This design was run with modified .lib files in place of the original ASAP7 PDK's. Gate delays, capacitances and power were changed (see the excerpt below), so these are not the results of the original ASAP7. The PDK's .lef, .gds and wire RC files are unchanged.

$ cat src/rtl/inst_mem_loader.sv
// ---------------------------------------------------------------------------
// inst_mem_loader
//
// Purpose:
//   Byte-stream loader for the writable instruction memory. A session begins
//   with a Start pulse, takes a two-byte big-endian word count N, then N
//   big-endian 32-bit words. Each completed word is written to consecutive
//   word addresses starting at BASE_ADDR. The CPU is held in reset while a
//   load is in progress and stays held if the load aborts, so a partial
//   image never runs.
//
// Ports:
//   clk          system clock, all logic on the rising edge
//   reset        synchronous, active-high reset
//   Start        one-cycle pulse that begins a load session
//   RxData       received byte
//   RxValid      one-cycle strobe, RxData valid this cycle
//   WriteEnable  one-cycle instruction-memory write strobe
//   WriteAddr    byte address of the write (word aligned)
//   WriteData    instruction word to write
//   CpuHold      high holds the CPU in reset
//   Busy         high while a session is in progress
//   Done         high after a successful load
//   Error        high after an aborted load
//   WordCount    words written in the current or last session
// ---------------------------------------------------------------------------
module inst_mem_loader #(
    parameter int          DEPTH          = 256,
    parameter logic [31:0] BASE_ADDR      = 32'h0000_0000,
    parameter int          TIMEOUT_CYCLES = 1000000
) (
    input  logic        clk,
    input  logic        reset,
    input  logic        Start,
    input  logic [7:0]  RxData,
    input  logic        RxValid,
    output logic        WriteEnable,
    output logic [31:0] WriteAddr,
    output logic [31:0] WriteData,
    output logic        CpuHold,
    output logic        Busy,
    output logic        Done,
    output logic        Error,
    output logic [15:0] WordCount
);

    typedef enum logic [2:0] {
        IDLE,
        LEN_HI,
        LEN_LO,
        DATA,
        DONE,
        ERROR
    } state_t;

    // Value the idle counter holds during the last allowed silent cycle.
    localparam logic [31:0] TIMEOUT_LAST = 32'(TIMEOUT_CYCLES) - 32'd1;

    state_t      state;
    state_t      state_next;
    logic [15:0] word_total;
    logic [1:0]  byte_idx;
    logic [23:0] word_buf;
    logic [31:0] idle_count;

    logic        loading;
    logic        session_start;
    logic        timeout_hit;
    logic        last_write;
    logic [15:0] header_len;

    assign loading       = (state == LEN_HI) || (state == LEN_LO) || (state == DATA);
    assign session_start = Start && ((state == IDLE) || (state == DONE) || (state == ERROR));

    // The counter reaches TIMEOUT_CYCLES at the end of this cycle, so the
    // abort lands exactly TIMEOUT_CYCLES silent cycles after the last byte.
    assign timeout_hit = (TIMEOUT_CYCLES != 0) && loading && !RxValid &&
                         (idle_count == TIMEOUT_LAST);

    // WordCount is already incremented while the strobe is high, so the
    // final write is the one where it equals the header count.
    assign last_write = WriteEnable && (WordCount == word_total);

    // Full header value as seen while the low byte is on RxData.
    assign header_len = {word_total[15:8], RxData};

    // State register.
    always_ff @(posedge clk) begin
        if (reset) begin
            state <= IDLE;
        end else begin
            state <= state_next;
        end
    end

    // Next-state decode and status outputs; status is a pure function of
    // the state so it changes in the same cycle as the state does.
    always_comb begin
        state_next = state;
        Busy       = 1'b0;
        CpuHold    = 1'b0;
        Done       = 1'b0;
        Error      = 1'b0;

        case (state)
            IDLE, DONE, ERROR: begin
                if (Start) begin
                    state_next = LEN_HI;
                end
            end
            LEN_HI: begin
                if (RxValid) begin
                    state_next = LEN_LO;
                end else if (timeout_hit) begin
                    state_next = ERROR;
                end
            end
            LEN_LO: begin
                if (RxValid) begin
                    if (header_len == 16'd0) begin
                        state_next = DONE;
                    end else if (32'(header_len) > 32'(DEPTH)) begin
                        state_next = ERROR;
                    end else begin
                        state_next = DATA;
                    end
                end else if (timeout_hit) begin
                    state_next = ERROR;
                end
            end
            DATA: begin
                if (last_write) begin
                    state_next = DONE;
                end else if (timeout_hit) begin
                    state_next = ERROR;
                end
            end
            default: begin
                state_next = IDLE;
            end
        endcase

        Busy    = loading;
        CpuHold = loading || (state == ERROR);
        Done    = (state == DONE);
        Error   = (state == ERROR);
    end

    // Datapath: header capture, word assembly, write strobe and the idle
    // timer. The first three bytes of a word shift into word_buf; the fourth
    // completes it and issues the write directly from RxData, which is what
    // lets the next word's first byte arrive during the write cycle.
    always_ff @(posedge clk) begin
        if (reset) begin
            WriteEnable <= 1'b0;
            WriteAddr   <= BASE_ADDR;
            WriteData   <= 32'd0;
            WordCount   <= 16'd0;
            word_total  <= 16'd0;
            byte_idx    <= 2'd0;
            word_buf    <= 24'd0;
            idle_count  <= 32'd0;
        end else begin
            WriteEnable <= 1'b0;

            if (session_start) begin
                WordCount  <= 16'd0;
                byte_idx   <= 2'd0;
                idle_count <= 32'd0;
            end else if (loading) begin
                if (RxValid) begin
                    idle_count <= 32'd0;
                    case (state)
                        LEN_HI: begin
                            word_total[15:8] <= RxData;
                        end
                        LEN_LO: begin
                            word_total[7:0] <= RxData;
                        end
                        DATA: begin
                            if (byte_idx == 2'd3) begin
                                WriteEnable <= 1'b1;
                                WriteData   <= {word_buf, RxData};
                                WriteAddr   <= BASE_ADDR + {14'd0, WordCount, 2'b00};
                                WordCount   <= WordCount + 16'd1;
                                byte_idx    <= 2'd0;
                            end else begin
                                word_buf <= {word_buf[15:0], RxData};
                                byte_idx <= byte_idx + 2'd1;
                            end
                        end
                        default: begin
                        end
                    endcase
                end else begin
                    idle_count <= idle_count + 32'd1;
                end
            end
        end
    end

endmodule

$ cat config.mk
export PLATFORM = asap7
export DESIGN_NAME = inst_mem_loader
export DESIGN_NICKNAME = d
export VERILOG_FILES = /design/src/rtl/inst_mem_loader.sv
export SDC_FILE = /design/constraint.sdc
export NUM_CORES = 1
export LEC_CHECK = 0
export BC_NLDM_LIB_FILES = /design/modified/asap7sc7p5t_AO_RVT_FF_nldm_211120.lib /design/modified/asap7sc7p5t_INVBUF_RVT_FF_nldm_220122.lib /design/modified/asap7sc7p5t_OA_RVT_FF_nldm_211120.lib /design/modified/asap7sc7p5t_SIMPLE_RVT_FF_nldm_211120.lib /design/modified/asap7sc7p5t_SEQ_RVT_FF_nldm_220123.lib
export BUFFER_PORTS_ARGS = -buffer_cell BUFx2_ASAP7_75t_R
export CAP_MARGIN = 0
export CORE_ASPECT_RATIO = 1.75
export CORE_MARGIN = 1
export CORE_UTILIZATION = 35
export CORNER = BC
export CTS_CLUSTER_DIAMETER = 40
export DETAILED_ROUTE_END_ITERATION = 16
export GPL_TIMING_DRIVEN = 0
export SETUP_SLACK_MARGIN = 5.0
export SLEW_MARGIN = 20
export SYNTH_ARGS = -nofsm -noshare
export SYNTH_HDL_FRONTEND = slang
export SYNTH_SLANG_ARGS = --single-unit
export TNS_END_PERCENT = 100
$ cat constraint.sdc
# times in ps, capacitances in fF
create_clock -name clk -period 165 [get_ports clk]
set_clock_uncertainty 5 [all_clocks]
set_input_delay 8.25 -clock clk [delete_from_list [all_inputs] [get_ports clk]]
set_output_delay 8.25 -clock clk [all_outputs]
set_load 10 [all_outputs]
$ cat asap7_excerpts/config.mk
# From asap7/config.mk (excerpt)
# The design's config.mk overrides what is set with ?=.
export DONT_USE_CELLS          = *x1p*_ASAP7* *xp*_ASAP7*
export DONT_USE_CELLS          += SDF* ICG*
export MIN_ROUTING_LAYER       ?= M2
export MIN_CLK_ROUTING_LAYER   ?= M4
export MAX_ROUTING_LAYER       ?= M7
$ cat asap7_excerpts/tech.lef
# From asap7/lef/asap7_tech_1x_201209.lef (excerpt)
LAYER M1
  TYPE ROUTING ;
  DIRECTION VERTICAL ;
  PITCH 0.036 ;
  WIDTH 0.018 ;
END M1
LAYER M2
  TYPE ROUTING ;
  DIRECTION HORIZONTAL ;
  WIDTH 0.018 ;
  PITCH 0.045 0.036 ;
END M2
LAYER M3
  TYPE ROUTING ;
  DIRECTION VERTICAL ;
  PITCH 0.036 ;
  WIDTH 0.018 ;
END M3
LAYER M4
  TYPE ROUTING ;
  DIRECTION HORIZONTAL ;
  PITCH 0.048 ;
  WIDTH 0.024 ;
END M4
LAYER M5
  TYPE ROUTING ;
  DIRECTION VERTICAL ;
  PITCH 0.048 ;
  WIDTH 0.024 ;
END M5
LAYER M6
  TYPE ROUTING ;
  DIRECTION HORIZONTAL ;
  PITCH 0.064 ;
  WIDTH 0.032 ;
END M6
LAYER M7
  TYPE ROUTING ;
  DIRECTION VERTICAL ;
  PITCH 0.064 ;
  WIDTH 0.032 ;
  TYPE ROUTING ;
  DIRECTION VERTICAL ;
END M7
# From asap7/lef/asap7sc7p5t_28_R_1x_220121a.lef (excerpt)
SITE asap7sc7p5t
  CLASS CORE ;
  SIZE 0.054 BY 0.270 ;
END asap7sc7p5t
$ cat asap7_excerpts/setRC.tcl
# From asap7/setRC.tcl (excerpt)
# Resistance in kohm and capacitance in fF, per um of wire. Final timing uses extracted values instead.
set_layer_rc -layer M2 -resistance 4.62311E-02 -capacitance 1.84542E-01
set_layer_rc -layer M3 -resistance 3.63251E-02 -capacitance 1.53955E-01
set_layer_rc -layer M4 -resistance 2.03083E-02 -capacitance 1.89434E-01
set_layer_rc -layer M5 -resistance 1.93005E-02 -capacitance 1.71593E-01
set_layer_rc -layer M6 -resistance 1.18619E-02 -capacitance 1.76146E-01
set_layer_rc -layer M7 -resistance 1.25311E-02 -capacitance 1.47030E-01
set_wire_rc -signal -resistance 3.23151E-02 -capacitance 1.73323E-01
set_wire_rc -clock -resistance 5.13971E-02 -capacitance 1.44549E-01
$ cat asap7_excerpts/modified/cells.lib
/* modified .lib: these are not the original PDK's values */
/* Excerpt of the modified library that the flow read. Cells: for some kinds of gate, the type with
   the most instances after synthesis of run 1. Some cells of the worst setup path after synthesis
   of run 1 are included. Some of that path's arcs have their delay table, with only the index
   points near the path's slews and loads. Where several tables fit an arc's edges, the slowest sets
   its delay; tables that set no delay on this path are left out. The other tables are samples, cut
   to their first index points. Units and nominal conditions, the same in each file, are given once.
   Other cells, attributes and tables are omitted. */
/* /design/modified/asap7sc7p5t_AO_RVT_FF_nldm_211120.lib (modified) */
library (asap7sc7p5t_AO_RVT_FF_nldm_211120) {
  delay_model : table_lookup;
  capacitive_load_unit (1,ff);
  leakage_power_unit : "1pW";
  time_unit : "1ps";
  voltage_unit : "1V";
  nom_voltage : 0.77;
  lu_table_template (delay_template_7x7_x1) {
    variable_1 : input_net_transition;
    variable_2 : total_output_net_capacitance;
  }
  cell (AO21x1_ASAP7_75t_R) {
    area : 0.08748;
    leakage_power () {
      value : 134.505;
    }
    pin (Y) {
      direction : output;
      function : "(A1 * A2) + (B)";
      max_capacitance : 46.08;
    }
    pin (A1) {
      direction : input;
      capacitance : 0.688209;
    }
    pin (A2) {
      direction : input;
      capacitance : 0.703932;
    }
    pin (B) {
      direction : input;
      capacitance : 0.704254;
    }
  }
  cell (AO221x2_ASAP7_75t_R) {
    area : 0.16038;
    pin (Y) {
      direction : output;
      function : "(A1 * A2) + (B1 * B2) + (C)";
      max_capacitance : 92.16;
      timing () {
        related_pin : "A1";
        timing_sense : positive_unate;
        timing_type : combinational;
        when : "(A2 * !B1 * !B2 * !C)";
        cell_rise (delay_template_7x7_x1) {
          index_1 ("5, 10");
          index_2 ("1.44, 2.88");
          values ( \
            "19.7978, 22.2082", \
            "20.9251, 23.3344" \
          );
        }
      }
    }
    pin (A1) {
      direction : input;
      capacitance : 0.581578;
    }
    pin (A2) {
      direction : input;
      capacitance : 0.543266;
    }
    pin (B1) {
      direction : input;
      capacitance : 0.633398;
    }
    pin (B2) {
      direction : input;
      capacitance : 0.596215;
    }
    pin (C) {
      direction : input;
      capacitance : 0.592738;
    }
  }
}
/* /design/modified/asap7sc7p5t_INVBUF_RVT_FF_nldm_220122.lib (modified) */
library (asap7sc7p5t_INVBUF_RVT_FF_nldm_211120) {
  lu_table_template (delay_template_7x7_x1) {
    variable_1 : input_net_transition;
    variable_2 : total_output_net_capacitance;
  }
  power_lut_template (power_template_7x7_x1) {
    variable_1 : input_transition_time;
    variable_2 : total_output_net_capacitance;
  }
  cell (BUFx2_ASAP7_75t_R) {
    area : 0.0729;
    leakage_power () {
      value : 142.645;
    }
    pin (Y) {
      direction : output;
      function : "A";
      max_capacitance : 92.16;
      timing () {
        related_pin : "A";
        timing_sense : positive_unate;
        timing_type : combinational;
        cell_rise (delay_template_7x7_x1) {
          index_1 ("5, 10");
          index_2 ("1.44, 2.88, 5.76");
          values ( \
            "7.95646, 9.3904, 11.9331", \
            "8.9125, 10.3428, 12.887" \
          );
        }
      }
      internal_power () {
        related_pin : "A";
        rise_power (power_template_7x7_x1) {
          index_1 ("5, 10, 20");
          index_2 ("1.44, 2.88, 5.76");
          values ( \
            "0.223054, 0.233233, 0.244037", \
            "0.216377, 0.225241, 0.235526", \
            "0.210709, 0.216901, 0.22241" \
          );
        }
      }
    }
    pin (A) {
      direction : input;
      capacitance : 0.559731;
    }
  }
  cell (INVx1_ASAP7_75t_R) {
    area : 0.04374;
    leakage_power () {
      value : 24.7883;
    }
    pin (Y) {
      direction : output;
      function : "!A";
      max_capacitance : 46.08;
      timing () {
        related_pin : "A";
        timing_sense : negative_unate;
        timing_type : combinational;
        cell_fall (delay_template_7x7_x1) {
          index_1 ("10, 20, 40");
          index_2 ("11.52, 23.04");
          values ( \
            "25.9422, 47.9876", \
            "28.5814, 50.6597", \
            "33.9527, 56.0016" \
          );
        }
      }
    }
    pin (A) {
      direction : input;
      capacitance : 0.55381;
    }
  }
}
/* /design/modified/asap7sc7p5t_OA_RVT_FF_nldm_211120.lib (modified) */
library (asap7sc7p5t_OA_RVT_FF_nldm_211120) {
  lu_table_template (delay_template_7x7_x1) {
    variable_1 : input_net_transition;
    variable_2 : total_output_net_capacitance;
  }
  power_lut_template (power_template_7x7_x1) {
    variable_1 : input_transition_time;
    variable_2 : total_output_net_capacitance;
  }
  cell (OA211x2_ASAP7_75t_R) {
    area : 0.11664;
    leakage_power () {
      value : 95.5869;
    }
    pin (Y) {
      direction : output;
      function : "(A1 * B * C) + (A2 * B * C)";
      max_capacitance : 92.16;
      timing () {
        related_pin : "A1";
        timing_sense : positive_unate;
        timing_type : combinational;
        cell_rise (delay_template_7x7_x1) {
          index_1 ("5, 10, 20");
          index_2 ("1.44, 2.88");
          values ( \
            "11.6154, 13.3461", \
            "12.4672, 14.1405", \
            "14.1073, 15.8212" \
          );
        }
      }
      internal_power () {
        related_pin : "C";
        when : "(!A1 * A2 * B)";
        rise_power (power_template_7x7_x1) {
          index_1 ("5, 10");
          index_2 ("1.44, 2.88");
          values ( \
            "0.195916, 0.201037", \
            "0.194099, 0.199047" \
          );
        }
      }
    }
    pin (A1) {
      direction : input;
      capacitance : 0.470814;
    }
    pin (A2) {
      direction : input;
      capacitance : 0.496265;
    }
    pin (B) {
      direction : input;
      capacitance : 0.380205;
    }
    pin (C) {
      direction : input;
      capacitance : 0.389117;
    }
  }
}
/* /design/modified/asap7sc7p5t_SIMPLE_RVT_FF_nldm_211120.lib (modified) */
library (asap7sc7p5t_SIMPLE_RVT_FF_nldm_250407) {
  lu_table_template (delay_template_7x7) {
    variable_1 : input_net_transition;
    variable_2 : total_output_net_capacitance;
  }
  cell (AND3x1_ASAP7_75t_R) {
    area : 0.08748;
    cell_leakage_power : 66.4168;
    leakage_power () {
      value : 66.4168;
    }
    pin (Y) {
      direction : output;
      function : "(A * B * C)";
      max_capacitance : 46.08;
    }
    pin (A) {
      direction : input;
      capacitance : 0.627189;
    }
    pin (B) {
      direction : input;
      capacitance : 0.587949;
    }
    pin (C) {
      direction : input;
      capacitance : 0.6196;
    }
  }
  cell (AND5x1_ASAP7_75t_R) {
    area : 0.11664;
    pin (Y) {
      direction : output;
      function : "(A * B * C * D * E)";
      max_capacitance : 368.64;
      timing () {
        related_pin : "D";
        timing_sense : positive_unate;
        timing_type : combinational;
        cell_rise (delay_template_7x7) {
          index_1 ("5, 10, 20, 40");
          index_2 ("5.76, 11.52");
          values ( \
            "45.4936, 62.3662", \
            "46.3037, 63.1927", \
            "47.7071, 64.5747", \
            "49.9536, 66.8784" \
          );
        }
      }
    }
    pin (A) {
      direction : input;
      capacitance : 0.54315;
    }
    pin (B) {
      direction : input;
      capacitance : 0.500197;
    }
    pin (C) {
      direction : input;
      capacitance : 0.498841;
    }
    pin (D) {
      direction : input;
      capacitance : 0.498532;
    }
    pin (E) {
      direction : input;
      capacitance : 0.537989;
    }
  }
  cell (NAND2x1_ASAP7_75t_R) {
    area : 0.08748;
    cell_leakage_power : 69.3717;
    leakage_power () {
      value : 69.3717;
    }
    pin (Y) {
      direction : output;
      function : "(!A) + (!B)";
      max_capacitance : 46.08;
      timing () {
        related_pin : "A";
        timing_sense : negative_unate;
        timing_type : combinational;
        cell_rise (delay_template_7x7) {
          index_1 ("5, 10, 20");
          index_2 ("0.72, 1.44");
          values ( \
            "7.36719, 9.26934", \
            "8.92428, 10.8378", \
            "11.6796, 13.9564" \
          );
        }
      }
    }
    pin (A) {
      direction : input;
      capacitance : 1.04661;
    }
    pin (B) {
      direction : input;
      capacitance : 1.04813;
    }
  }
  cell (NOR2x1_ASAP7_75t_R) {
    area : 0.08748;
    cell_leakage_power : 53.6713;
    leakage_power () {
      value : 53.6713;
    }
    pin (Y) {
      direction : output;
      function : "(!A * !B)";
      max_capacitance : 46.08;
      timing () {
        related_pin : "A";
        timing_sense : negative_unate;
        timing_type : combinational;
        cell_rise (delay_template_7x7) {
          index_1 ("5, 10");
          index_2 ("0.72, 1.44, 2.88");
          values ( \
            "4.11866, 5.26536, 7.50816", \
            "4.85846, 6.04176, 8.29578" \
          );
        }
      }
    }
    pin (A) {
      direction : input;
      capacitance : 1.20928;
    }
    pin (B) {
      direction : input;
      capacitance : 1.22565;
    }
  }
  cell (OR2x2_ASAP7_75t_R) {
    area : 0.08748;
    pin (Y) {
      direction : output;
      function : "(A) + (B)";
      max_capacitance : 92.16;
      timing () {
        related_pin : "B";
        timing_sense : positive_unate;
        timing_type : combinational;
        cell_rise (delay_template_7x7) {
          index_1 ("20, 40, 80");
          index_2 ("1.44, 2.88");
          values ( \
            "11.7607, 13.3071", \
            "14.3109, 15.8989", \
            "17.6683, 19.3315" \
          );
        }
      }
    }
    pin (A) {
      direction : input;
      capacitance : 0.688943;
    }
    pin (B) {
      direction : input;
      capacitance : 0.68645;
    }
  }
  cell (OR3x1_ASAP7_75t_R) {
    area : 0.08748;
    cell_leakage_power : 105.57;
    leakage_power () {
      value : 105.57;
    }
    pin (Y) {
      direction : output;
      function : "(A) + (B) + (C)";
      max_capacitance : 46.08;
    }
    pin (A) {
      direction : input;
      capacitance : 0.784434;
    }
    pin (B) {
      direction : input;
      capacitance : 0.735824;
    }
    pin (C) {
      direction : input;
      capacitance : 0.775522;
    }
  }
  cell (TIELOx1_ASAP7_75t_R) {
    area : 0.04374;
    cell_leakage_power : 1.86036;
    leakage_power () {
      value : 1.86036;
    }
    pin (L) {
      direction : output;
      function : "0";
    }
  }
  cell (XNOR2x2_ASAP7_75t_R) {
    area : 0.16038;
    cell_leakage_power : 162.083;
    leakage_power () {
      value : 162.083;
    }
    pin (Y) {
      direction : output;
      function : "(A * B) + (!A * !B)";
      max_capacitance : 92.16;
      timing () {
        related_pin : "A";
        timing_sense : non_unate;
        timing_type : combinational;
        cell_rise (delay_template_7x7) {
          index_1 ("5, 10");
          index_2 ("1.44, 2.88");
          values ( \
            "13.4779, 14.9518", \
            "14.229, 15.7063" \
          );
        }
      }
    }
    pin (A) {
      direction : input;
      capacitance : 0.876614;
    }
    pin (B) {
      direction : input;
      capacitance : 0.821615;
    }
  }
}
/* /design/modified/asap7sc7p5t_SEQ_RVT_FF_nldm_220123.lib (modified) */
library (asap7sc7p5t_SEQ_RVT_FF_nldm_220123) {
  lu_table_template (delay_template_7x7) {
    variable_1 : input_net_transition;
    variable_2 : total_output_net_capacitance;
  }
  power_lut_template (passive_power_template_7x1) {
    variable_1 : input_transition_time;
  }
  cell (DFFHQNx1_ASAP7_75t_R) {
    area : 0.2916;
    leakage_power () {
      value : 194.4;
    }
    pin (QN) {
      direction : output;
      function : "IQN";
      max_capacitance : 46.08;
      timing () {
        related_pin : "CLK";
        timing_sense : non_unate;
        timing_type : rising_edge;
        cell_rise (delay_template_7x7) {
          index_1 ("5, 10");
          index_2 ("0.72, 1.44, 2.88, 5.76");
          values ( \
            "19.2403, 21.1391, 24.2438, 29.4402", \
            "20.1368, 22.013, 25.1212, 30.3293" \
          );
        }
      }
    }
    pin (CLK) {
      direction : input;
      capacitance : 0.480249;
      internal_power () {
        when : "(!D * !QN)";
        fall_power (passive_power_template_7x1) {
          index_1 ("5, 10, 20");
          values ( \
            "0.868626, 0.861615, 0.855374" \
          );
        }
      }
    }
    pin (D) {
      direction : input;
      capacitance : 0.571642;
    }
    ff (IQN,IQNN) {
      clocked_on : "CLK";
      next_state : "!D";
    }
  }
}
(results with the modified .lib)
# Word-level counts from Yosys, hierarchy flattened
# Index checks and enable logic that the tools add are counted.
# op_classes
addsub,3
magnitude_cmp,1
n_eq_ne,9
n_mux,11
n_bitwise,5
n_reduce_logical,21
# op_table
op,n
"32-bit by 1-bit adder with 32-bit output, second input constant",1
"32-bit by 20-bit == test with 1-bit output, second input constant",1
32-bit 2-to-1 mux,1
3-bit 2-to-1 mux,7
"16-bit by 1-bit adder with 16-bit output, second input constant",1
16-bit == test,1
"16-bit by 9-bit > comparator with 1-bit output, second input constant",1
16-bit logical NOT,1
3-bit one-hot mux with 4 select lines,1
4-bit AND reduction,3
5-bit AND reduction,2
"3-bit by 2-bit == test with 1-bit output, second input constant",2
"3-bit == test, second input constant",2
1-bit logical OR,5
1-bit inverter,5
5-bit OR reduction,1
1-bit logical AND,4
"3-bit by 1-bit == test with 1-bit output, second input constant",1
3-bit logical NOT,1
3-bit AND reduction,1
3-bit OR reduction,1
"2-bit by 1-bit adder with 2-bit output, second input constant",1
"2-bit == test, second input constant",1
2-bit 2-to-1 mux,1
4 further kinds,4
# totals
register_bits,142
in_bits,12
wordCells,60

# Logic depth before layout (Yosys ltp)
# Gate-level depths: netlist of run 1.
# depth
depth_word,8
depth_mapped,10

# Worst setup path after synthesis of run 1
# Ideal clock, no wire load.
# synth_path
path_kind,register -> register
start,register WordCount[6]
end,register state[2]
setup_ps,8.6
arrival_ps,163.7
path_slack_ps,-12.3
stages_incl_launch_ff,7
synth_period_minus_slack_ps,177.3
path_cell_list,DFFHQNx1 > INVx1 > AOI22x1 > AND5x1 > AND5x1 > OR2x2 > AO221x2
# synth_via
elab_chain_len,4
# synth_lines
item,line,source
from (decl),44,output logic [15:0] WordCount
from (signal assigned),185,WordCount <= WordCount + 16'd1;
16-bit == test,82,assign last_write = WriteEnable && (WordCount == word_total);
1-bit logical AND,82,
3-bit 2-to-1 mux,132,if (last_write) begin
3-bit one-hot mux with 4 select lines,105,case (state)
to (signal assigned),92,state <= state_next;
to (decl),59,state_t state;
# Every way passes these cells.
# A chain may end at the register's enable or synchronous reset.

# Final worst setup path of run 1
# layout_path
start,register idle_count[26]
end,register state[2]
# layout_via
elab_chain_len,5
word_cells_on_any_way,7
cone_classes,eq/ne (1); mux (5); reduce/logical (1)
# layout_lines
item,line,source
from (decl),64,logic [31:0] idle_count;
from (signal assigned),196,idle_count <= idle_count + 32'd1;
32-bit by 20-bit == test with 1-bit output (*),78,(idle_count == TIMEOUT_LAST);
1-bit logical AND (*),77,assign timeout_hit = (TIMEOUT_CYCLES != 0) && loading && !RxValid &&
3-bit 2-to-1 mux (*),-,
3-bit 2-to-1 mux (on tied branches),-,
3-bit one-hot mux with 4 select lines (*),-,
# Mark *: on every way between the ends. The rest lies on a longest branch, timed or not.

# Cells and area after synthesis of run 1, for the excerpt's cell types
# synth_cells_by_type
cell_type,n,area_um2
BUFx2,146,10.643
DFFHQNx1,142,41.407
OA211x2,89,10.381
INVx1,89,3.893
NAND2x1,82,7.173
OR3x1,54,4.724
AND3x1,36,3.149
XNOR2x2,17,2.726
OR2x2,12,1.050
AO21x1,6,0.525
NOR2x1,6,0.525
AND5x1,4,0.467
AO221x2,2,0.321
TIELOx1,1,0.044
other types (19),103,11.781
total,789,98.809

# Cell delays on the worst setup path before layout of run 1
# Ideal clock, no wire load.
# synth_path_start
path_kind,register -> register
launch_clk_at_ps,0.0
# synth_path_arcs
cell_type,pins,edge_in_out,input_slew_ps,fanout,load_cap_fF,arc_delay_ps
DFFHQNx1,CLK->QN,rise->rise,0.0,3,2.44,22.4
INVx1,A->Y,rise->fall,13.3,4,13.09,29.8
AOI22x1,A2->Y,fall->rise,54.1,1,0.50,13.7
AND5x1,C->Y,rise->rise,15.6,1,0.50,31.0
AND5x1,D->Y,rise->rise,11.7,3,2.61,37.3
OR2x2,B->Y,rise->rise,24.5,1,0.57,11.4
AO221x2,A1->Y,rise->rise,3.9,1,0.57,18.1
# synth_capture
arrival_ps,163.7
required_ps,151.4
path_slack_ps,-12.3

(results with the modified .lib)
==> metrics.log, run 1 <==
[metrics] status: finished with violations
[metrics] violated checks: setup timing
[metrics] final count of hold timing violations: 0
[metrics] category of the worst setup path capture point: register
[metrics] Worst-path clk slew: around 6.3 ps
[metrics] final instance count without filler cells: roughly 1,100
[metrics] residual overflow from global routing: 0
[metrics] critical path start-end classification: reg2reg
[metrics] H-tree levels: 4
[metrics] endpoint required time on the critical path: between 150 and 200 ps
[metrics] number of max-slew violations in the final report: 0
[metrics] part of the total power dissipated in the clock network: 0.508
[metrics] Max-cap violations: 0
[metrics] total number of yosys warnings: 1
[metrics] Top FF cell, synth: DFFHQNx1_ASAP7_75t_R
[metrics] Max FO, Critical Path: 3
[metrics] most numerous cell in the Yosys netlist: BUFx2_ASAP7_75t_R
[metrics] P per Cell Area: 30,770 nW/um^2
[metrics] power share of the combinational group: 0.073
[metrics] Max Freq: 5933 MHz
[metrics] unrepaired setup endpoints after global routing: yes
[metrics] root cell of the clock tree: BUFx8_ASAP7_75t_R
[metrics] switching power: between 700 and 800 uW
[metrics] slowest stage delay, CP: 31 ps
[metrics] setup slack of the critical path after layout: -3.546 ps
[metrics] share of the synthesized area in the top cell type: 0.4191
[metrics] Critical Path Start: idle_count[26]$_SDFFE_PP0P_
[metrics] reported leakage power: 0.1194 uW
[metrics] number of stages on the worst hold path: 4
[metrics] most area-consuming cells after synthesis: DFFHQNx1_ASAP7_75t_R (42%), BUFx2_ASAP7_75t_R (11%), OA211x2_ASAP7_75t_R (11%)
[metrics] Worst Hold Margin: 0.8609 ps
[metrics] final antenna diode count: 0
[metrics] fraction of final layout cells sized beyond drive strength 1: 0.5153
[metrics] area added between synthesis and finish: 26.59%
[metrics] netlist area before placement: 98.81 sq um
[metrics] TritonCTS clock tree: built
[metrics] clock insertion delay at the later pin of the skew report: 36 ps
[metrics] post-route M2 wirelength: 788 um
[metrics] worst voltage drop across the vdd grid: 10,440 uV
[metrics] M4 wire length: 129 um
[metrics] remaining max-slew budget at the tightest pin: 0.8318
[metrics] vias per std cell: 6.202
[metrics] flops & latches, synth: 142
[metrics] number of cells on the worst reg-to-reg path: 6
[metrics] Detailed Routing Iterations Pass 1: 4
[metrics] post-route antenna net violation count: 0
[metrics] most used standard cells in the synthesized netlist: BUFx2_ASAP7_75t_R (146), DFFHQNx1_ASAP7_75t_R (142), INVx1_ASAP7_75t_R (89), OA211x2_ASAP7_75t_R (89), NAND2x1_ASAP7_75t_R (82)
[metrics] placeable core area: 279.8 sq um
[metrics] number of top-level pins: 97
[metrics] vias: about 7,100
[metrics] ratio of final minimum period to clock period: 1.021
[metrics] cell family contributing the most delay on the critical path: simple AND/OR/NAND/NOR gates
[metrics] Clock Path Buffers: 2
[metrics] number of design-rule violations left by the first detailed-router iteration: 133
[metrics] number of cells in the design after placement: ~1,000
[metrics] path category of the worst min-delay check: in2reg
[metrics] final weighted congestion in routability-driven placement: 0.5569
[metrics] Final Critical Period: 168.5 ps
[metrics] average size of a mapped cell: 0.1252 sq um
[metrics] effective utilization at floorplan: 0.3532
[metrics] Setup crit start kind: register
[metrics] sequential element share of the synthesized area: 0.4191
[metrics] Worst-Margin Slew: ~54 ps
[metrics] overall fraction of global-route tracks in use: 0.07809
[metrics] DIE WIDTH: 14.70 um
[metrics] post-detailed-route DRC marker count: 0
[metrics] number of standard cells after synthesis: 789
[metrics] sum of routed wire length over all layers: 2254 um
[metrics] clk sinks: 142
[metrics] cell breakdown of the critical path: AND4x1 -> AND5x1 -> AND5x2 -> AO21x2 -> AND4x1 -> AO221x2
[metrics] worst hold path endpoint: word_buf[4]$_SDFFE_PP0P_
[metrics] unique cell type count in the Yosys netlist: 33
[metrics] register share of total power: 0.419
[metrics] setup slack, reg-to-reg: -4 ps
[metrics] worst path buffer plus inverter count: 0
[metrics] Post-DP HPWL: 1623 um
[metrics] Yosys top cell by area: DFFHQNx1_ASAP7_75t_R
[metrics] fillers: 1,438
[metrics] endpoint of the worst register-to-register path: state[2]$_SDFFE_PP0P_
[metrics] per-cell routed wire length: 1.974 um
[metrics] Placement Rows: 82
[metrics] PortBufs: 79
[metrics] number of global-route vias before repair: 6,613
[metrics] Critical-path top delay cell: AND5x1_ASAP7_75t_R
[metrics] total CTS buffers: 17
[metrics] worst hold start: RxData[4]
[metrics] arrival time reported for the critical path endpoint: 191 ps
[metrics] largest net degree at the start of global routing: 17
[metrics] wire length of the first global-routing pass: 3406 um
[metrics] Die Height: 24.23 um
[metrics] beginning of the worst register-to-register path: idle_count[26]$_SDFFE_PP0P_
[metrics] cell with the most instances on the worst path: AND4x1_ASAP7_75t_R
[metrics] area enclosed by the die boundary: approximately 360 sq um
[metrics] M3 wire length: 1254 um
[metrics] switching power share of the total: 0.2067
[metrics] post-synthesis async set-or-reset flop share: 0
[metrics] Final nets: approximately 1,000
[metrics] Finish-stage setup viols: 2
[metrics] cell-internal power: 3053 uW
flip-flops by register name, indices dropped and copies added, names as in the netlist:
register	count
word_buf	24
idle_count	32
byte_idx	2
state	3
word_total	16
WriteData	32
WriteEnable	1
WriteAddr	16
WordCount	16
power groups by stage:
stage	logic (uW)	registers (uW)	clock network, uW
global placement	242	1640	0
global route	291	1610	2010
CTS	265	1620	1970
floorplan	205	1640	0
finish	280	1610	1960
detailed placement	243	1640	0
final cells by class:
cell class | instances | area (sq um) | area share
clock buffers | 26 | 7.698 | 0.06155
repair buffers | 142 | 11.01 | 0.08801
plain buffers | 148 | 11.20 | 0.08952
inverters | 92 | 4.199 | 0.03357
multi-input cells | 406 | 43.13 | 0.3448
well taps | 164 | 4.782 | 0.03823
flip-flops and latches | 142 | 41.52 | 0.3320
clock inverters | 6 | 0.8456 | 0.006761
tie cells | 16 | 0.6998 | 0.005595
layout by cell type (no fill, tap or decap), drive strengths merged, types with 2 or more instances in the layout:
cell type / synthesis / final
OR4: 13 / 13
INV: 92 / 97
AO221: 2 / 2
AND3: 37 / 37
NOR2: 6 / 6
OR5: 10 / 10
XOR2: 11 / 11
NAND2: 82 / 82
OAI21: 8 / 8
TIELO: 1 / 16
AND5: 5 / 5
DFFHQN: 142 / 142
NOR3: 2 / 2
OR2: 12 / 12
OR3: 54 / 54
OA211: 89 / 89
BUF: 148 / 316
OA21: 6 / 6
AOI21: 5 / 5
AOI22: 3 / 3
AND4: 10 / 10
XNOR2: 17 / 17
AO21: 7 / 7
AND2: 23 / 23
through the flow:
step / setup WS, ps / cell area, sq um / utilization / TNS (ps) / power, uW
floorplan: 1.868 / 99.83 / - / 0 / 1844
global placement: -7.487 / 110.4 / 0.3945 / -18.63 / 1884
detailed placement: -7.642 / 110.4 / 0.3945 / -18.26 / 1885
CTS: -5.195 / 122.4 / 0.4375 / -9.902 / 3850
global route: -6.206 / 125.1 / 0.4471 / -11.24 / 3916
finish: -3.546 / 125.1 / 0.4471 / -5.717 / 3849
worst register-to-register path, delay by kind of cell, from the launching register on:
| kind | cells | stage delay [ps] |
|---|---|---|
| AOI/OAI and AO/OA | 2 | 29 |
| and+or+nand+nor | 4 | 104 |
| DFF | 1 | 22 |
what timing repair did:
item,4_1_cts,5_1_grt
endpoints found under the setup margin,19,14
setup buffers,17,20
cloned,0,0
hold endpoints to repair,35,2
pin swaps,9,15
resized for setup,10,21
hold buffers,24,2
worst max-delay path by stage:
stage                     cells past startpoint               endpoint
after detailed placement                      6  state[2]$_SDFFE_PP0P_
after global routing                          6  state[0]$_SDFFE_PP0P_
final                                         6  state[2]$_SDFFE_PP0P_
after CTS                                     6  state[0]$_SDFFE_PP0P_
after floorplan                               6  state[2]$_SDFFE_PP0P_
after global placement                        6  state[2]$_SDFFE_PP0P_
metal layers:
metal,up-vias,GRT usage,part of all wire
M3,274,0.1803,0.56
M6,0,0,0
M7,-,0,0
M2,3856,0.1429,0.35
M1,2882,-,-
M4,71,0.02401,0.057
M5,0,0.02866,0.035
logic make-up after synthesis:
group / Yosys count / share of synthesized area
AND/OR/NAND/NOR: 255 / 0.2387
buffers and inverters: 240 / 0.1507
flip-flops: 142 / 0.4191
AO/OA/AOI/OAI: 123 / 0.1456
XOR/XNOR: 28 / 0.04545
other: 1 / 0.0004427
No activity file was read; power rests on OpenSTA's default activity.
==> run 2: changes to the inputs <==
- BUFFER_PORTS_ARGS: -buffer_cell BUFx2_ASAP7_75t_R -> -buffer_cell BUFx3_ASAP7_75t_R
(results with the modified .lib)
==> run 2 against run 1 <==
- the flow still finishes with violations (setup timing)
- global-route usage down 0.097 points
- non-clock buffer count down 4
- cell area up 0.27%
- die area unchanged
- setup slack worse by 2.9 ps
- critical path depth unchanged
- maximum frequency down 1.7%
- largest cell class unchanged
- core utilization up 0.12 points
- clock-buffer cell count down 1
==> metrics.log, run 2 (same netlist as run 1, synthesis figures left out) <==
[metrics] placeable core area: 279.8 sq um
[metrics] fraction of final layout cells sized beyond drive strength 1: 0.5103
[metrics] cell breakdown of the critical path: AND4x1 -> AND5x1 -> AND5x2 -> AO21x2 -> AND4x1 -> AO221x2
[metrics] total chip power: between 3000 and 4000 uW
[metrics] fillers: 1,405
[metrics] PortBufs: 79
[metrics] largest net degree at the start of global routing: 17
[metrics] Detailed Routing Iterations Pass 1: 4
[metrics] final weighted congestion in routability-driven placement: between 0.5 and 0.6
[metrics] TritonCTS clock tree: built
[metrics] overall fraction of global-route tracks in use: 0.07712
[metrics] H-tree levels: 4
[metrics] slowest stage delay, CP: 31 ps
[metrics] critical path start-end classification: reg2reg
[metrics] Critical-path top delay cell: AND5x1_ASAP7_75t_R
[metrics] number of top-level pins: 97
[metrics] total CTS buffers: 17
[metrics] root cell of the clock tree: BUFx8_ASAP7_75t_R
[metrics] effective utilization at floorplan: 0.3532
[metrics] reported leakage power: 0.1225 uW
[metrics] residual overflow from global routing: 0
[metrics] ratio of final minimum period to clock period: 1.039
[metrics] number of design-rule violations left by the first detailed-router iteration: 99
[metrics] per-cell routed wire length: 1.955 um
[metrics] Max-cap violations: 0
[metrics] number of cells in the design after placement: 1,047
[metrics] Placement Rows: 82
[metrics] number of max-slew violations in the final report: 0
[metrics] post-detailed-route DRC marker count: 0
[metrics] TNS Setup: -12.79 ps
[metrics] area added between synthesis and finish: 26.93%
[metrics] worst voltage drop across the vdd grid: roughly 9700 uV
[metrics] arrival time reported for the critical path endpoint: 195 ps
[metrics] number of global-route vias before repair: 6,586
[metrics] final instance count without filler cells: between 1,000 and 1,500
[metrics] final count of hold timing violations: 0
[metrics] Post-DP HPWL: 1615 um
[metrics] DIE WIDTH: between 10 and 15 um
[metrics] endpoint required time on the critical path: between 150 and 200 ps
[metrics] status: finished with violations
[metrics] cell with the most instances on the worst path: AND4x1_ASAP7_75t_R
[metrics] setup slack of the critical path after layout: -6.463 ps
[metrics] vias per std cell: 6.150
[metrics] P per Cell Area: 30,130 nW/um^2
[metrics] path category of the worst min-delay check: in2reg
[metrics] worst path buffer plus inverter count: 0
[metrics] Max Freq: 5832 MHz
[metrics] post-route antenna net violation count: 0
[metrics] violated checks: setup timing
[metrics] Worst-path clk slew: 6 ps
[metrics] cell family contributing the most delay on the critical path: simple AND/OR/NAND/NOR gates
[metrics] unrepaired setup endpoints after global routing: yes
[metrics] Final Critical Period: 171.5 ps
[metrics] sum of routed wire length over all layers: 2225 um
[metrics] category of the worst setup path capture point: register
[metrics] area enclosed by the die boundary: 356.2 sq um
[metrics] Finish-stage setup viols: 2
[metrics] most used cells in the layout excluding fill and tap cells: BUFx2_ASAP7_75t_R (165), DFFHQNx1_ASAP7_75t_R (134), BUFx3_ASAP7_75t_R (112)
[metrics] Max FO, Critical Path: 3
[metrics] Clock Path Buffers: 2
[metrics] most common library cell in the layout ignoring fill and taps: BUFx2_ASAP7_75t_R
[metrics] Worst-Margin Slew: around 52 ps
[metrics] final antenna diode count: 0
[metrics] remaining max-slew budget at the tightest pin: 0.8367
[metrics] wire length of the first global-routing pass: roughly 3400 um
[metrics] Die Height: between 20 and 25 um
[metrics] registers with the most flip-flops: WriteData (32), idle_count (32), word_buf (24)
[metrics] clk sinks: around 140
[metrics] Setup crit start kind: register
[metrics] clock insertion delay at the later pin of the skew report: 39 ps
[metrics] vias: 6,999
[metrics] Final nets: 973
==> run 2: cell types whose count changed in the layout (fill, tap and decap cells not counted), sizes merged <==
| cell | before | now |
|---|---|---|
| BUF | 316 | 311 |
| INV | 97 | 99 |
| CKINVDC | 1 | 0 |
==> run 2: repair_timing <==
item	CTS	global route
gates cloned	0	0
hold buffers	24	1
pin swaps	7	27
endpoints found under the setup margin	23	23
resized for setup	10	22
endpoints found under the hold margin	39	1
setup buffers	15	20
==> run 2: path summary, 6_finish.rpt <==
kind,endpoint,startpoint,slack (ps),depth (start not counted)
worst min-delay path,WriteData[5]$_SDFFE_PP0P_,RxData[5],4,5
worst max-delay path,state[2]$_SDFFE_PP0P_,idle_count[26]$_SDFFE_PP0P_,-6,6
worst max register to register,state[2]$_SDFFE_PP0P_,idle_count[26]$_SDFFE_PP0P_,-6,6
worst min register to register,WordCount[13]$_SDFFE_PP0P_,WordCount[13]$_SDFFE_PP0P_,26,1
==> run 2: final cells by class <==
| class | instances | area (sq um) | share of cell area |
|---|---|---|---|
| plain buffers | 147 | 11.11 | 0.08858 |
| flip-flops and latches | 142 | 41.52 | 0.3311 |
| multi-input cells | 406 | 43.14 | 0.3440 |
| tie cells | 16 | 0.6998 | 0.005580 |
| repair buffers | 139 | 12.03 | 0.09591 |
| inverters | 92 | 4.184 | 0.03336 |
| clock inverters | 7 | 0.4811 | 0.003836 |
| well taps | 164 | 4.782 | 0.03813 |
| clock buffers | 25 | 7.465 | 0.05952 |
==> run 2: layer usage <==
layer | global-route usage | routed length, um
M2 | 0.1369 | 758
M3 | 0.1793 | 1255
M4 | 0.02434 | 128
M5 | 0.03048 | 82
M6 | 0 | 0
M7 | 0 | 0
==> run 2: metrics by stage <==
| stage | worst slack, ps | hold WS [ps] | util | area [sq um] |
|---|---|---|---|---|
| 3_3_place_gp | -7.124 | 15.40 | 0.3986 | 111.5 |
| 3_5_place_dp | -7.122 | 15.77 | 0.3986 | 111.5 |
| 4_1_cts | -2.770 | 0.4216 | 0.4388 | 122.8 |
| 5_1_grt | -9.388 | 2.037 | 0.4483 | 125.4 |
| 6_report | -6.463 | 3.549 | 0.4483 | 125.4 |
| 2_1_floorplan | 1.868 | 12.75 | - | 99.83 |
==> run 2: worst min-delay path: stages <==
cell and delay [ps]:
BUFx2_ASAP7_75t_R 7, BUFx3_ASAP7_75t_R 8, OR3x1_ASAP7_75t_R 6, OA211x2_ASAP7_75t_R 9, BUFx2_ASAP7_75t_R 7
==> run 2: where the power goes <==
group          switching (uW)  leakage [uW]  internal, uW
logic                     157        0.0793           132
clock network             594        0.0126          1280
registers                14.5        0.0307          1600
==> run 3: changes to the inputs <==
- clock period: 165 -> 180 ps (I/O delays scaled with it)
(results with the modified .lib)
==> run 3 against run 2 <==
- the flow now finishes without violations
- critical path depth did not move
- core utilization fell by 1.1 points
- cell area fell by 2.4%
- hold slack got worse by 0.92 ps
- die area did not move
- clock power fell by 8%
- clock-buffer cell count rose by 2
- first-iteration DRC count rose by 51%
- sequential cell count did not move
- combinational power fell by 16%
- setup slack improved by 13 ps
- critical path type unchanged
==> metrics.log, run 3 (same netlist as run 1, synthesis figures left out) <==
[metrics] area enclosed by the die boundary: 356.2 sq um
[metrics] Worst Hold Margin: approximately 2.6 ps
[metrics] fraction of final layout cells sized beyond drive strength 1: 0.4932
[metrics] Max FO, Critical Path: 3
[metrics] vias: between 6,000 and 7,000
[metrics] cell with the most instances on the worst path: AND4x1_ASAP7_75t_R
[metrics] category of the worst setup path capture point: register
[metrics] TritonCTS clock tree: built
[metrics] DIE WIDTH: 14.70 um
[metrics] post-route antenna net violation count: 0
[metrics] wire length of the first global-routing pass: 3352 um
[metrics] Max-cap violations: 0
[metrics] Finish-stage setup viols: 0
[metrics] vias per std cell: 6.159
[metrics] clock insertion delay at the later pin of the skew report: about 37 ps
[metrics] worst voltage drop across the vdd grid: 9595 uV
[metrics] most common library cell in the layout ignoring fill and taps: BUFx2_ASAP7_75t_R
[metrics] Setup crit start kind: register
[metrics] number of top-level pins: 97
[metrics] final weighted congestion in routability-driven placement: about 0.55
[metrics] P per Cell Area: 28,220 nW/um^2
[metrics] slowest stage delay, CP: ~30 ps
[metrics] Final Critical Period: 173.6 ps
[metrics] Die Height: between 20 and 25 um
[metrics] largest net degree at the start of global routing: 17
[metrics] number of global-route vias before repair: 6,505
[metrics] sum of routed wire length over all layers: about 2200 um
[metrics] reported leakage power: 0.1144 uW
[metrics] Final nets: 951
[metrics] post-detailed-route DRC marker count: 0
[metrics] final count of hold timing violations: 0
[metrics] clk sinks: 142
[metrics] area added between synthesis and finish: 23.87%
[metrics] placeable core area: roughly 280 sq um
[metrics] final instance area: between 100 and 150 sq um
[metrics] Placement Rows: 82
[metrics] most used cells in the layout excluding fill and tap cells: BUFx2_ASAP7_75t_R (171), DFFHQNx1_ASAP7_75t_R (137), BUFx3_ASAP7_75t_R (93)
[metrics] registers with the most flip-flops: WriteData (32), idle_count (32), word_buf (24)
[metrics] status: completed
[metrics] total placed instance area: approximately 110 sq um
[metrics] path category of the worst min-delay check: in2reg
[metrics] Clock Path Buffers: 2
[metrics] remaining max-slew budget at the tightest pin: 0.8379
[metrics] fillers: approximately 1,500
[metrics] number of max-slew violations in the final report: 0
[metrics] per-cell routed wire length: 1.949 um
[metrics] arrival time reported for the critical path endpoint: 195 ps
[metrics] Critical-path top delay cell: AND5x2_ASAP7_75t_R
[metrics] final antenna diode count: 0
[metrics] final cell utilization of the core: 0.4375
[metrics] cell breakdown of the critical path: AND4x1 -> AND4x1 -> AND5x2 -> AO21x2 -> AND4x1 -> AO221x2
[metrics] number of design-rule violations left by the first detailed-router iteration: 149
[metrics] Worst-Margin Slew: 51.86 ps
[metrics] root cell of the clock tree: BUFx8_ASAP7_75t_R
[metrics] H-tree levels: 4
[metrics] effective utilization at floorplan: 0.3532
[metrics] PortBufs: ~80
[metrics] residual overflow from global routing: 0
[metrics] unrepaired setup endpoints after global routing: yes
[metrics] ratio of final minimum period to clock period: 0.9645
[metrics] total CTS buffers: 17
[metrics] Max Freq: 5760 MHz
[metrics] Detailed Routing Iterations Pass 1: 4
[metrics] Post-DP HPWL: 1620 um
[metrics] critical path start-end classification: reg2reg
[metrics] endpoint required time on the critical path: roughly 200 ps
[metrics] Worst-path clk slew: 7 ps
[metrics] overall fraction of global-route tracks in use: 0.07649
[run 3: cell types whose count changed in the layout (fill, tap and decap cells not counted), moves of 2 or more]
cell / previous run / this run
BUFx6f_ASAP7_75t_R: 9 / 0
BUFx2_ASAP7_75t_R: 165 / 171
AND2x4_ASAP7_75t_R: 6 / 1
INVx3_ASAP7_75t_R: 2 / 0
OR3x2_ASAP7_75t_R: 2 / 0
BUFx3_ASAP7_75t_R: 112 / 93
AND2x2_ASAP7_75t_R: 17 / 22
BUFx8_ASAP7_75t_R: 2 / 5
DFFHQNx2_ASAP7_75t_R: 8 / 5
DFFHQNx1_ASAP7_75t_R: 134 / 137
OR3x1_ASAP7_75t_R: 52 / 54
INVx2_ASAP7_75t_R: 2 / 4
INVx1_ASAP7_75t_R: 90 / 88
[run 3: final timing paths]
check / endpoint / slack (ps) / startpoint / cells after the start
worst min-delay path: byte_idx[0]$_SDFFE_PP0P_ / 3 / RxValid / 5
worst max-delay path: state[2]$_SDFFE_PP0P_ / 6 / idle_count[28]$_SDFFE_PP0P_ / 6
worst max register to register: state[2]$_SDFFE_PP0P_ / 6 / idle_count[28]$_SDFFE_PP0P_ / 6
worst min register to register: WordCount[13]$_SDFFE_PP0P_ / 25 / WordCount[13]$_SDFFE_PP0P_ / 1
[run 3: worst max-delay path: cells and delay by family (launching register included)]
family / cells / cell delay (ps)
and+or+nand+nor: 4 / 106
AOI/OAI and AO/OA: 2 / 29
DFF: 1 / 23
[run 3: report_power, final]
part	switching (uW)	leakage (uW)	internal [uW]
Combinational	138	0.0711	104
Sequential	13.0	0.0305	1470
Clock	536	0.0128	1200
[run 3: area by class of cell]
type	count	area [sq um]	share of cell area
Multi-Input combinational cell	406	42.70	0.3489
Tie cell	16	0.6998	0.005718
Sequential cell	142	41.48	0.3389
Timing Repair Buffer	116	9.783	0.07993
Clock buffer	27	7.669	0.06266
Clock inverter	4	0.3791	0.003097
Inverter	92	4.082	0.03335
Buffer	148	10.82	0.08839
Tap cell	164	4.782	0.03907
[run 3: what timing repair did]
| item | 4_1_cts | 5_1_grt |
|---|---|---|
| setup buffers | 7 | 5 |
| hold buffers | 24 | 1 |
| endpoints found under the hold margin | 38 | 2 |
| pin swaps | 3 | 4 |
| setup endpoints to repair | 3 | 3 |
| resized for setup | 5 | 1 |
[run 3: metal layers]
layer,wire (um),vias up,GRT usage
M1,-,2829,-
M2,757,3714,0.1395
M3,1217,266,0.1776
M4,127,58,0.02344
M5,70,0,0.02729
M6,0,0,0
M7,0,-,0
[run 3: stage by stage]
| stage | setup TNS, ps | worst slack (ps) | cells | total power, uW |
|---|---|---|---|---|
| floorplan | 0 | 6.932 | 804 | 1688 |
| global placement | -3.814 | -2.686 | 1047 | 1728 |
| detailed placement | -4.117 | -2.364 | 1047 | 1728 |
| CTS | 0 | 5.320 | 1109 | 3468 |
| global route | 0 | 4.565 | 1115 | 3515 |
| finish | 0 | 6.388 | 1115 | 3453 |
